$ cat src/rtl/mem_port_arbiter_if.sv
// Bundle of the fetch, load/store and memory-side handshake signals shared by
// the data-memory port arbiter and its clients.
interface mem_port_arbiter_if #(
  parameter int xlen = 32
);
  logic            f_req_v;
  logic [xlen-1:0] f_adr;
  logic            f_flush;
  logic            f_gnt;
  logic            f_rsp_v;
  logic [xlen-1:0] f_rsp_data;

  logic            l_req_v;
  logic            l_we;
  logic [xlen-1:0] l_adr;
  logic [xlen-1:0] l_wdata;
  logic [3:0]      l_strobe;
  logic            l_gnt;
  logic            l_rsp_v;
  logic [xlen-1:0] l_rsp_data;

  logic            mem_r_v;
  logic            mem_w_v;
  logic [xlen-1:0] mem_adr;
  logic [xlen-1:0] mem_wdata;
  logic [3:0]      mem_strobe;
  logic            mem_hit;
  logic [xlen-1:0] mem_rdata;

  // Arbiter side: owns grants, responses and the memory request.
  modport master (
    input  f_req_v, f_adr, f_flush,
    input  l_req_v, l_we, l_adr, l_wdata, l_strobe,
    input  mem_hit, mem_rdata,
    output f_gnt, f_rsp_v, f_rsp_data,
    output l_gnt, l_rsp_v, l_rsp_data,
    output mem_r_v, mem_w_v, mem_adr, mem_wdata, mem_strobe
  );

  // Client/memory side.
  modport slave (
    output f_req_v, f_adr, f_flush,
    output l_req_v, l_we, l_adr, l_wdata, l_strobe,
    output mem_hit, mem_rdata,
    input  f_gnt, f_rsp_v, f_rsp_data,
    input  l_gnt, l_rsp_v, l_rsp_data,
    input  mem_r_v, mem_w_v, mem_adr, mem_wdata, mem_strobe
  );
endinterface

$ cat src/rtl/mem_port_arbiter.sv
// Shares one data-memory port between instruction fetch (F) and the LSU (L).
// L has priority; a consecutive-grant counter bounds how long F can starve.
module mem_port_arbiter #(
  parameter int xlen       = 32,
  parameter int MAX_CONSEC = 4
) (
  input  logic                clk,
  input  logic                rst,
  mem_port_arbiter_if.master  bus
);
  typedef enum logic {IDLE, BUSY} state_t;

  localparam int CW = $clog2(MAX_CONSEC + 1);

  state_t          state_reg;
  logic            owner_l_reg;
  logic [CW-1:0]   consec_reg;
  logic            cancel_reg;
  logic            we_reg;
  logic [xlen-1:0] adr_reg;
  logic [xlen-1:0] wdata_reg;
  logic [3:0]      strobe_reg;
  logic            mem_r_v_reg;
  logic            mem_w_v_reg;

  logic idle_now;
  logic hit_now;
  logic f_win;
  logic l_win;
  logic f_rsp_v_w;
  logic l_rsp_v_w;

  always_comb begin
    idle_now  = (state_reg == IDLE) && !rst;
    hit_now   = (state_reg == BUSY) && !rst && bus.mem_hit;
    // A flush cycle never grants F; once L has won MAX_CONSEC times in a row, F goes first.
    f_win     = idle_now && bus.f_req_v && !bus.f_flush &&
                (!bus.l_req_v || (consec_reg == CW'(MAX_CONSEC)));
    l_win     = idle_now && bus.l_req_v && !f_win;
    f_rsp_v_w = hit_now && !owner_l_reg && !cancel_reg && !bus.f_flush;
    l_rsp_v_w = hit_now && owner_l_reg;
  end

  assign bus.f_gnt      = f_win;
  assign bus.l_gnt      = l_win;
  assign bus.f_rsp_v    = f_rsp_v_w;
  assign bus.f_rsp_data = f_rsp_v_w ? bus.mem_rdata : '0;
  assign bus.l_rsp_v    = l_rsp_v_w;
  assign bus.l_rsp_data = (l_rsp_v_w && !we_reg) ? bus.mem_rdata : '0;
  assign bus.mem_r_v    = mem_r_v_reg;
  assign bus.mem_w_v    = mem_w_v_reg;
  assign bus.mem_adr    = adr_reg;
  assign bus.mem_wdata  = wdata_reg;
  assign bus.mem_strobe = strobe_reg;

  always_ff @(posedge clk) begin
    if (rst) begin
      state_reg   <= IDLE;
      owner_l_reg <= 1'b0;
      consec_reg  <= '0;
      cancel_reg  <= 1'b0;
      we_reg      <= 1'b0;
      adr_reg     <= '0;
      wdata_reg   <= '0;
      strobe_reg  <= '0;
      mem_r_v_reg <= 1'b0;
      mem_w_v_reg <= 1'b0;
    end else begin
      if (!bus.f_req_v || f_win) begin
        consec_reg <= '0;
      end else if (l_win && (consec_reg != CW'(MAX_CONSEC))) begin
        consec_reg <= consec_reg + 1'b1;
      end

      case (state_reg)
        IDLE: begin
          if (l_win) begin
            state_reg   <= BUSY;
            owner_l_reg <= 1'b1;
            we_reg      <= bus.l_we;
            adr_reg     <= bus.l_adr;
            wdata_reg   <= bus.l_wdata;
            strobe_reg  <= bus.l_strobe;
            mem_r_v_reg <= !bus.l_we;
            mem_w_v_reg <= bus.l_we;
          end else if (f_win) begin
            // Fetches are full-word reads with no write payload.
            state_reg   <= BUSY;
            owner_l_reg <= 1'b0;
            we_reg      <= 1'b0;
            adr_reg     <= bus.f_adr;
            wdata_reg   <= '0;
            strobe_reg  <= 4'hF;
            mem_r_v_reg <= 1'b1;
            mem_w_v_reg <= 1'b0;
          end
        end
        BUSY: begin
          if (bus.mem_hit) begin
            state_reg   <= IDLE;
            cancel_reg  <= 1'b0;
            mem_r_v_reg <= 1'b0;
            mem_w_v_reg <= 1'b0;
          end else if (bus.f_flush && !owner_l_reg) begin
            cancel_reg <= 1'b1;
          end
        end
        default: state_reg <= IDLE;
      endcase
    end
  end
endmodule

$ cat src/flat_wrapper.sv
// flat-port wrapper written by rule: the top's interface ports become plain ports
module mem_port_arbiter_flat 
#(
  parameter int xlen       = 32,
  parameter int MAX_CONSEC = 4
)
  (clk, rst, bus_f_req_v, bus_f_adr, bus_f_flush, bus_l_req_v, bus_l_we, bus_l_adr, bus_l_wdata, bus_l_strobe, bus_mem_hit, bus_mem_rdata, bus_f_gnt, bus_f_rsp_v, bus_f_rsp_data, bus_l_gnt, bus_l_rsp_v, bus_l_rsp_data, bus_mem_r_v, bus_mem_w_v, bus_mem_adr, bus_mem_wdata, bus_mem_strobe);
  mem_port_arbiter_if #(.xlen(xlen)) bus_i ();
  input  logic clk;
  input  logic rst;
  input wire logic [$bits(bus_i.f_req_v)-1:0] bus_f_req_v;
  input wire logic [$bits(bus_i.f_adr)-1:0] bus_f_adr;
  input wire logic [$bits(bus_i.f_flush)-1:0] bus_f_flush;
  input wire logic [$bits(bus_i.l_req_v)-1:0] bus_l_req_v;
  input wire logic [$bits(bus_i.l_we)-1:0] bus_l_we;
  input wire logic [$bits(bus_i.l_adr)-1:0] bus_l_adr;
  input wire logic [$bits(bus_i.l_wdata)-1:0] bus_l_wdata;
  input wire logic [$bits(bus_i.l_strobe)-1:0] bus_l_strobe;
  input wire logic [$bits(bus_i.mem_hit)-1:0] bus_mem_hit;
  input wire logic [$bits(bus_i.mem_rdata)-1:0] bus_mem_rdata;
  output wire logic [$bits(bus_i.f_gnt)-1:0] bus_f_gnt;
  output wire logic [$bits(bus_i.f_rsp_v)-1:0] bus_f_rsp_v;
  output wire logic [$bits(bus_i.f_rsp_data)-1:0] bus_f_rsp_data;
  output wire logic [$bits(bus_i.l_gnt)-1:0] bus_l_gnt;
  output wire logic [$bits(bus_i.l_rsp_v)-1:0] bus_l_rsp_v;
  output wire logic [$bits(bus_i.l_rsp_data)-1:0] bus_l_rsp_data;
  output wire logic [$bits(bus_i.mem_r_v)-1:0] bus_mem_r_v;
  output wire logic [$bits(bus_i.mem_w_v)-1:0] bus_mem_w_v;
  output wire logic [$bits(bus_i.mem_adr)-1:0] bus_mem_adr;
  output wire logic [$bits(bus_i.mem_wdata)-1:0] bus_mem_wdata;
  output wire logic [$bits(bus_i.mem_strobe)-1:0] bus_mem_strobe;
  assign bus_i.f_req_v = bus_f_req_v;
  assign bus_i.f_adr = bus_f_adr;
  assign bus_i.f_flush = bus_f_flush;
  assign bus_i.l_req_v = bus_l_req_v;
  assign bus_i.l_we = bus_l_we;
  assign bus_i.l_adr = bus_l_adr;
  assign bus_i.l_wdata = bus_l_wdata;
  assign bus_i.l_strobe = bus_l_strobe;
  assign bus_i.mem_hit = bus_mem_hit;
  assign bus_i.mem_rdata = bus_mem_rdata;
  assign bus_f_gnt = bus_i.f_gnt;
  assign bus_f_rsp_v = bus_i.f_rsp_v;
  assign bus_f_rsp_data = bus_i.f_rsp_data;
  assign bus_l_gnt = bus_i.l_gnt;
  assign bus_l_rsp_v = bus_i.l_rsp_v;
  assign bus_l_rsp_data = bus_i.l_rsp_data;
  assign bus_mem_r_v = bus_i.mem_r_v;
  assign bus_mem_w_v = bus_i.mem_w_v;
  assign bus_mem_adr = bus_i.mem_adr;
  assign bus_mem_wdata = bus_i.mem_wdata;
  assign bus_mem_strobe = bus_i.mem_strobe;
  mem_port_arbiter #(.xlen(xlen), .MAX_CONSEC(MAX_CONSEC)) u_core (.clk(clk), .rst(rst), .bus(bus_i));
endmodule
$ cat config.mk
export PLATFORM = ihp-sg13g2
export DESIGN_NAME = mem_port_arbiter_flat
export DESIGN_NICKNAME = d
export VERILOG_FILES = /design/src/rtl/mem_port_arbiter_if.sv /design/src/rtl/mem_port_arbiter.sv /design/src/flat_wrapper.sv
export SDC_FILE = /design/constraint.sdc
export NUM_CORES = 1
export LEC_CHECK = 0
export BUFFER_PORTS_ARGS = -buffer_cell sg13g2_buf_1
export CAP_MARGIN = 20
export CORE_UTILIZATION = 46
export DETAILED_ROUTE_END_ITERATION = 10
export PLACE_DENSITY = 0.86
export SLEW_MARGIN = 20
export SYNTH_ARGS = -nofsm -noshare
export SYNTH_HDL_FRONTEND = slang
export SYNTH_SLANG_ARGS = --single-unit
export TNS_END_PERCENT = 20
$ cat constraint.sdc
create_clock -name clk -period 1.1 [get_ports clk]
set_input_delay 0.055 -clock clk [delete_from_list [all_inputs] [get_ports clk]]
set_output_delay 0.055 -clock clk [all_outputs]
set_load 0.01 [all_outputs]
**Word-level counts from Yosys, hierarchy flattened**

Cells that the tools add are included.

- Word-level logic and storage cells: 70
- Register bits: 77
- Input port bits: 139

- Reduce and logical (&&, ||, !) cells: 32
- Equal/unequal tests: 4
- Mux-type cells: 22
- Bitwise operators: 1
- Add/sub/neg operators: 1

Operators with widths:

| kind | number |
|---|---|
| $mux W32 | 6 |
| $logic_and A1 B1 Y1 | 15 |
| $mux W1 | 11 |
| $logic_not A1 Y1 | 9 |
| $mux W4 | 2 |
| $pmux W1 S2 | 3 |
| $reduce_and A2 Y1 | 3 |
| $reduce_bool A2 Y1 | 2 |
| $add A3 B1 Y3 const B | 1 |
| $eq A3 B3 Y1 const B | 1 |
| $ne A3 B1 Y1 const B | 1 |
| $ne A3 B3 Y1 const B | 1 |
| $logic_or A1 B1 Y1 | 2 |
| $ne A2 B2 Y1 const B | 1 |
| $reduce_or A2 Y1 | 1 |
| $not A1 Y1 | 1 |

**Longest topological paths before layout**

Gate-level depths: netlist (run 1).

- Word-level depth: 9
- Gate-level depth with buffers: 8
- Gate-level depth less buffers: 5

**Worst setup path before layout (run 1)**

Ideal clock, no wire load.

- Path type: flip-flop to flip-flop
- Start point: register u_core.consec_reg[1]
- End point: register u_core.adr_reg[17] (netlist: u_core.bus.mem_adr[17])
- Clock period less this slack: 0.980 ns
- Arrival time: 0.842 ns
- Path buffers: 1
- Stages on the path, launching flop included: 6
- Path slack: 0.120 ns
- Data required time: 0.962 ns
- Cell sequence: dfrbpq_1 -> nand2b_2 -> nor4_2 -> buf_8 -> nor3_1 -> a221oi_1

- Cells in the longest elaborated chain, start to end: 7
- Elaborated cells on any way between the ends: 8
- Those cells by class: eq/ne (1); mux (1); reduce/logical (6)

RTL lines:

| element | RTL line | source |
|---|---|---|
| from (decl) | mem_port_arbiter.sv:17 | `logic [CW-1:0] consec_reg;` |
| from (signal assigned) | mem_port_arbiter.sv:72 | `consec_reg <= consec_reg + 1'b1;` |
| $eq A3 B3 Y1 (*) | mem_port_arbiter.sv:38 | `(!bus.l_req_v \|\| (consec_reg == CW'(MAX_CONSEC)));` |
| $logic_or A1 B1 Y1 (*) | mem_port_arbiter.sv:38 |  |
| $logic_and A1 B1 Y1 (*) | mem_port_arbiter.sv:37 | `f_win = idle_now && bus.f_req_v && !bus.f_flush &&` |
| $logic_not A1 Y1 | mem_port_arbiter.sv:39 | `l_win = idle_now && bus.l_req_v && !f_win;` |
| $logic_and A1 B1 Y1 | mem_port_arbiter.sv:39 |  |
| $reduce_bool A2 Y1 (no source line) | n/a |  |
| $reduce_and A2 Y1 (no source line) | n/a |  |
| to (signal assigned) | mem_port_arbiter.sv:81 | `adr_reg <= bus.l_adr;` |
| to (signal assigned) | mem_port_arbiter.sv:91 | `adr_reg <= bus.f_adr;` |
| to (decl) | mem_port_arbiter.sv:20 | `logic [xlen-1:0] adr_reg;` |

Mark *: on every way between the ends. The rest lies on a longest branch, timed or not.
A chain may end at the register's enable or synchronous reset.

**Final worst setup path (run 1)**

- Start point: register u_core.state_reg
- End point: output bus_l_rsp_data[9]

- Cells in the longest elaborated chain, start to end: 5

RTL lines:

| element | RTL line | source |
|---|---|---|
| from (decl) | mem_port_arbiter.sv:15 | `state_t state_reg;` |
| from (signal assigned) | mem_port_arbiter.sv:58 | `state_reg <= IDLE;` |
| from (signal assigned) | mem_port_arbiter.sv:78 | `state_reg <= BUSY;` |
| from (signal assigned) | mem_port_arbiter.sv:88 | `state_reg <= BUSY;` |
| $logic_and A1 B1 Y1 (2 in a row) | mem_port_arbiter.sv:35 | `hit_now = (state_reg == BUSY) && !rst && bus.mem_hit;` |
| $logic_and A1 B1 Y1 | mem_port_arbiter.sv:41 | `l_rsp_v_w = hit_now && owner_l_reg;` |
| $logic_and A1 B1 Y1 | mem_port_arbiter.sv:49 | `assign bus.l_rsp_data = (l_rsp_v_w && !we_reg) ? bus.mem_rdata : '0;` |
| $mux W32 | mem_port_arbiter.sv:49 |  |
| to (decl) | flat_wrapper.sv:26 | `output wire logic [$bits(bus_i.l_rsp_data)-1:0] bus_l_rsp_data;` |

Every way passes these cells.

==> results of run 1 <==
-- per-stage QoR --
stage / setup TNS, ns / util, % / area, sq um / power, mW
detailed placement: -0.137 / 63.9 / 10100 / 4.85
global placement: 0 / 63.8 / 10100 / 4.84
floorplan: 0 / - / 8030 / 4.51
global route: -26.60 / 81.6 / 12900 / 7.29
finish: -16.13 / 81.6 / 12900 / 7.09
CTS: -12.25 / 78.5 / 12500 / 6.94
-- worst reg2reg max path: cells and delay by family, from the launching register on --
family	cells	stage delay (ns)
simple gates	3	0.28
buf+inv	6	0.55
flops	1	0.19
compound gates	1	0.10
-- what timing repair did --
| item | in CTS | in global routing |
|---|---|---|
| resized for setup | 79 | 87 |
| setup endpoints to repair | 75 | 141 |
| pin swaps | 7 | 9 |
| setup buffers | 7 | 4 |
| hold buffers | 98 | 2 |
| endpoints found under the hold margin | 69 | 2 |
-- path summary, 6_finish.rpt --
kind	startpoint	cells past startpoint	slack [ns]	endpoint
setup / recovery	u_core.state_reg$_SDFF_PP0_	7	-0.26	bus_l_rsp_data[9]
hold / removal	bus_l_strobe[1]	4	0.02	u_core.bus.mem_strobe[1]$_SDFFE_PP0P_
setup reg to reg	u_core.state_reg$_SDFF_PP0_	10	-0.18	u_core.bus.mem_wdata[6]$_SDFFE_PP0P_
hold reg to reg	u_core.bus.mem_wdata[0]$_SDFFE_PP0P_	2	0.30	u_core.bus.mem_wdata[0]$_SDFFE_PP0P_
-- cells by family (layout without fill, tap and decap cells) --
group / Yosys count / in the layout / share of synthesized area (%)
compound gates: 82 / 82 / 12.3
flops: 77 / 77 / 50.4
xor+xnor: 2 / 2 / 0.388
simple gates: 230 / 230 / 26.2
other cells: 1 / 77 / 0.0970
buf+inv: 76 / 522 / 10.6
-- cell type report --
class                      instances  area [sq um]  share of cell area, %
tie                               77           559                   4.32
multi-input combinational        314          3120                   24.1
inverter                          37           209                   1.61
timing repair buffer             465          4870                   37.6
clock inverter                     3          16.3                  0.126
sequential                        77          3780                   29.2
clock buffer                      17           392                   3.03
-- power breakdown --
part           internal, mW  total (mW)  switching, mW
combinational         0.545        1.08          0.533
clock                  1.10        1.88          0.779
sequential             4.05        4.12         0.0761
total                  5.70        7.09           1.39
-- synthesized netlist by cell type, drive strengths merged --
master and count:
nand2 103, dfrbpq 77, and2 68, a21oi 43
buf 39, inv 37, nor3 37, a221oi 32
o21ai 7, nand3 6, nand3b 4, nor2b 4
nor2 2, nor4 2, or2 2, xor2 2
and3 1, nand2b 1, tiehi 1
-- metal layers --
| metal | vias to the layer above | wire length (microns) |
|---|---|---|
| Metal4 | 2 | 2580 |
| Metal3 | 330 | 11600 |
| Metal1 | 2587 | - |
| Metal2 | 2611 | 15200 |
| Metal5 | - | 21 |
-- placed cells by master, fill, tap and decap left out, types with 7 or more instances in the layout --
cell type / n
buf_1: 243
dlygate4sd3_1: 100
buf_2: 91
nand2_1: 84
tiehi: 77
dfrbpq_1: 75
and2_1: 67
inv_1: 38
a21oi_1: 32
a221oi_1: 32
buf_8: 31
nor3_1: 24
nand2_2: 19
buf_4: 15
nor3_2: 13
a21oi_2: 11
o21ai_1: 7
==> impl_metrics.py, run 1 <==
metrics = {
    "logic_synthesis": {
        "synth_top_area_share_pct": 50.4,
        "synth.largest_area_cell": "dfrbpq_1",
        "avgSynthCellArea_sq_um": 16.0,
        "yosys_warnings": 1,
        "yosysSeqAreaShare_pct": 50.4,
        "netlist_area_sq_um": 7480,
        "ys_types": 28,
        "netlist_instances": 468,
        "synth.area.top_cells": "dfrbpq_1, nand2_1, and2_1",
        "synth-seq-cells": 77,
    },
    "sta": {
        "clock_skew_ns": 0.0138,
        "drv_fanout": 1,
        "whs_ns": 0.0190,
        "min_period_ns": 1.36,
        "maxSlewHeadroom_pct": 92.0,
        "rsz0062_at_grt": "true",
        "worst_slack_ns": -0.261,
        "worstMarginPinSlew_ns": 0.201,
        "period_share_pct": 124,
        "fmax_mhz": 735,
        "slew_violations": 0,
        "setup_violations": 108,
        "finalHoldViolations": 0,
    },
    "grt": {
        "grt_max_degree": 17,
        "grt_pass1_wl_mm": 39.5,
        "grt_overflow_total": 0,
        "top_usage_layer": "Metal2",
        "grt_use_metal2_pct": 35.1,
        "antenna_found_initial": 0,
        "metal3_usage_pct": 19.4,
        "grt_pass1_vias": 5328,
        "grtUsageTotal_pct": 13.6,
        "metal4_usage_pct": 1.94,
    },
    "setup_path": {
        "path_max_fanout": 8,
        "critPathBufInv": 3,
        "criticalPathCategory": "register to primary output",
        "worstSetupEndpointType": "primary output",
        "cp_data_required_time_ns": 1.04,
        "critPathTopFamily": "simple AND/OR/NAND/NOR gates",
        "cp_common_cell": "and2_1",
        "crit_path_top_delay_cell": "dfrbpq_2",
        "critPathArrivalTime_ns": 1.31,
        "start_kind": "register",
        "crit_chain": "and2_1, and3_2, nor2b_2, buf_8, buf_16, and2_1, buf_2",
        "slowest_delay_ns": 0.20,
    },
    "clocking": {
        "cts_max_level": 4,
        "cts_max_path_buffers": 2,
        "ctsRootBufferMaster": "buf_4",
        "cts.sinks": 77,
        "numCtsBuffers": 17,
        "clk_latency_ns": 0.34,
        "cts_tree": "built",
        "clk_pin_slew_ns": 0.03,
    },
    "pwr": {
        "p_leak_nw": 312,
        "power_density_nw_per_um2": 547,
        "peakVddDrop_mv": 12.6,
    },
    "worst_hold_path": {
        "hp-class": "input port to register",
    },
    "floorplan": {
        "design.core.area_sq_um": 15900,
        "tap_cells": 0,
        "die_y_microns": 163,
        "start_util_pct": 47.1,
        "die_area_sq_um": 26400,
        "ios": 277,
        "rows": 33,
        "die_w_microns": 163,
    },
    "routing": {
        "routed_wl_mm": 29.4,
        "wire_per_inst_microns": 29.7,
        "drcViolationCount": 0,
        "ant_nets": 0,
        "drt-pass1-iter-count": 4,
        "first_iter_violations": 405,
        "vias_per_cell": 5.59,
        "vias": 5530,
    },
    "outcome": {
        "outcome": "complete, but fails checks",
        "violations": "max-fanout violations, negative setup slack",
    },
    "placement": {
        "hpwl_mm": 17.7,
        "dp.cells": 859,
        "pre_cts_ws_ns": -0.0245,
        "routabilityCongestion": 0.557,
        "port_buffers": 276,
    },
    "finish": {
        "post_route_cells_drive_above_1_share_pct": 19.5,
        "area_growth_syn_to_layout_pct": 73.1,
        "num_antenna_cells": 0,
        "fin_nets": 1128,
        "nFillCells": 570,
        "stdcell_count": 990,
    },
    "job": {
        "drv_cap": 0,
    },
}
(Power assumes the default switching activity.)
==> run 2, diff against run 1 <==
--- a/config.mk
+++ b/config.mk
@@ -7,9 +7,12 @@
 export LEC_CHECK = 0
 export BUFFER_PORTS_ARGS = -buffer_cell sg13g2_buf_1
 export CAP_MARGIN = 20
-export CORE_UTILIZATION = 46
+export CELL_PAD_IN_SITES_DETAIL_PLACEMENT = 1
+export CELL_PAD_IN_SITES_GLOBAL_PLACEMENT = 1
+export CORE_UTILIZATION = 33
 export DETAILED_ROUTE_END_ITERATION = 10
-export PLACE_DENSITY = 0.86
+export MAX_ROUTING_LAYER = Metal4
+export PLACE_DENSITY = 0.84
 export SLEW_MARGIN = 20
 export SYNTH_ARGS = -nofsm -noshare
 export SYNTH_HDL_FRONTEND = slang
==> impl_metrics.py, run 2 (synthesis gave the netlist of run 1 again) <==
metrics = {
    "grt": {
        "grt_overflow_total": 0,
        "grt_pass1_wl_mm": 44.2,
        "grtUsageTotal_pct": 16.1,
        "antenna_found_initial": 0,
        "grt_pass1_vias": 5461,
        "grt_max_degree": 17,
    },
    "pwr": {
        "p_leak_nw": 571,
        "peakVddDrop_mv": 12.7,
        "power_density_nw_per_um2": 642,
    },
    "setup_path": {
        "critPathBufInv": 3,
        "crit_chain": "and2_1, and3_2, nor2b_2, buf_8, buf_16, and2_1, buf_2",
        "cp_data_required_time_ns": 1.04,
        "start_kind": "register",
        "cp.depth": 7,
        "critPathTopFamily": "simple AND/OR/NAND/NOR gates",
        "startpoint": "u_core.state_reg$_SDFF_PP0_",
        "worstSetupEndpointType": "primary output",
        "rr_worst_depth": 6,
        "critPathArrivalTime_ns": 1.25,
        "crit_end": "bus_l_rsp_data[7]",
        "path_max_fanout": 8,
        "slowest_delay_ns": 0.20,
        "cp_common_cell": "and2_1",
        "r2r_end": "u_core.bus.mem_adr[25]$_SDFFE_PP0P_",
        "r2r-start": "u_core.consec_reg[2]$_SDFFE_PP0P_",
        "criticalPathCategory": "register to primary output",
        "r2r_setup_slack_ns": 0,
        "crit_path_top_delay_cell": "dfrbpq_2",
    },
    "sta": {
        "setup_violations": 68,
        "drv_fanout": 1,
        "finalHoldViolations": 0,
        "maxSlewHeadroom_pct": 91.3,
        "fmax_mhz": 769,
        "whs_ns": 0.0120,
        "clock_skew_ns": 0.00685,
        "slew_violations": 0,
        "min_period_ns": 1.30,
        "worstMarginPinSlew_ns": 0.217,
        "rsz0062_at_grt": "true",
        "period_share_pct": 118,
        "worst_slack_ns": -0.201,
        "tns_ns": -10.16,
    },
    "floorplan": {
        "tap_cells": 0,
        "die_w_microns": 186,
        "rows": 39,
        "die_area_sq_um": 34400,
        "ios": 277,
        "die_y_microns": 186,
        "design.core.area_sq_um": 22100,
        "start_util_pct": 33.8,
    },
    "routing": {
        "vias": 5198,
        "routed_wl_mm": 30.6,
        "drcViolationCount": 0,
        "wire_per_inst_microns": 31.4,
        "ant_nets": 0,
        "drt-pass1-iter-count": 5,
        "vias_per_cell": 5.34,
        "first_iter_violations": 360,
    },
    "finish": {
        "area_growth_syn_to_layout_pct": 73.5,
        "fin_nets": 1112,
        "final_common_cell": "buf_1",
        "post_route_cells_drive_above_1_share_pct": 15.2,
        "num_antenna_cells": 0,
        "final_cell_mix": "buf_1, nand2_1, dlygate4sd3_1",
        "fin_util_pct": 58.6,
    },
    "clocking": {
        "clk_pin_slew_ns": 0.03,
        "numCtsBuffers": 17,
        "cts_tree": "built",
        "cts.sinks": 77,
        "ctsRootBufferMaster": "buf_8",
        "cts_max_path_buffers": 2,
        "clk_latency_ns": 0.29,
        "cts_max_level": 4,
    },
    "worst_hold_path": {
        "hp-class": "input port to register",
    },
    "outcome": {
        "violations": "max-fanout violations, negative setup slack",
        "outcome": "complete, but fails checks",
    },
    "placement": {
        "routabilityCongestion": 0.689,
        "hpwl_mm": 19.9,
        "port_buffers": 276,
    },
    "job": {
        "drv_cap": 0,
    },
}
==> run 2: changes by cell type in the layout (fill, tap and decap cells not counted), moves of 3 or more <==
cell	delta
a21oi_1	+10
a21oi_2	-10
buf_16	+16
buf_2	-13
buf_4	-5
buf_8	-12
dfrbpq_1	-3
dfrbpq_2	+3
dlygate4sd3_1	-4
nand2_1	+16
nand2_2	-16
nor3_1	+9
nor3_2	-9
==> run 2: through the flow <==
| step | cell area (sq um) | total power, mW | std cells | setup WS [ns] |
|---|---|---|---|---|
| after CTS | 12800 | 8.27 | 972 | -0.181 |
| after detailed placement | 10100 | 4.89 | 852 | -0.0334 |
| after floorplan | 8030 | 4.51 | 544 | 0.120 |
| after global routing | 13000 | 8.59 | 974 | -0.281 |
| final | 13000 | 8.33 | 974 | -0.201 |
| after global placement | 10100 | 4.86 | 852 | 0.0321 |
==> run 2: routing by layer <==
metal	track usage, %	wire (microns)
Metal5	-	0
Metal2	33.2	18600
Metal3	14.9	10800
Metal4	0.716	1210
==> run 2: repair_timing <==
action	in CTS	in global routing
resized for setup	89	30
endpoints found under the hold margin	67	0
setup buffers	4	2
pin swaps	6	12
cloned	0	0
hold buffers	96	0
endpoints found under the setup margin	68	126
==> run 2: layout make-up <==
| cell class | count | area (sq um) |
|---|---|---|
| sequential | 77 | 3780 |
| fill | 1556 | 9170 |
| multi-input combinational | 314 | 2950 |
| clock buffer | 17 | 749 |
| timing repair buffer | 449 | 4710 |
| inverter | 37 | 209 |
| tie | 77 | 559 |
| clock inverter | 3 | 16.3 |
==> run 2: worst register-to-register path, delay by kind of cell (launching register included) <==
kind,cells,stage delay [ns]
simple gates,2,0.22
flops,1,0.20
compound gates,2,0.30
buf+inv,2,0.21
==> run 2: worst min-delay path by stage <==
stage,startpoint,end,cells past startpoint
6_report,bus_f_req_v,u_core.consec_reg[1]$_SDFFE_PP0P_,3
5_1_grt,bus_f_req_v,u_core.consec_reg[1]$_SDFFE_PP0P_,3
4_1_cts,bus_l_adr[4],u_core.bus.mem_adr[4]$_SDFFE_PP0P_,3
3_5_place_dp,bus_l_wdata[11],u_core.bus.mem_wdata[11]$_SDFFE_PP0P_,3
3_3_place_gp,bus_l_wdata[18],u_core.bus.mem_wdata[18]$_SDFFE_PP0P_,3
2_1_floorplan,bus_f_req_v,u_core.consec_reg[0]$_SDFFE_PP0P_,2
==> run 2: power by group <==
part / internal, mW / switching [mW]
logic: 0.523 / 0.519
registers: 4.05 / 0.0806
clock network: 2.18 / 0.972
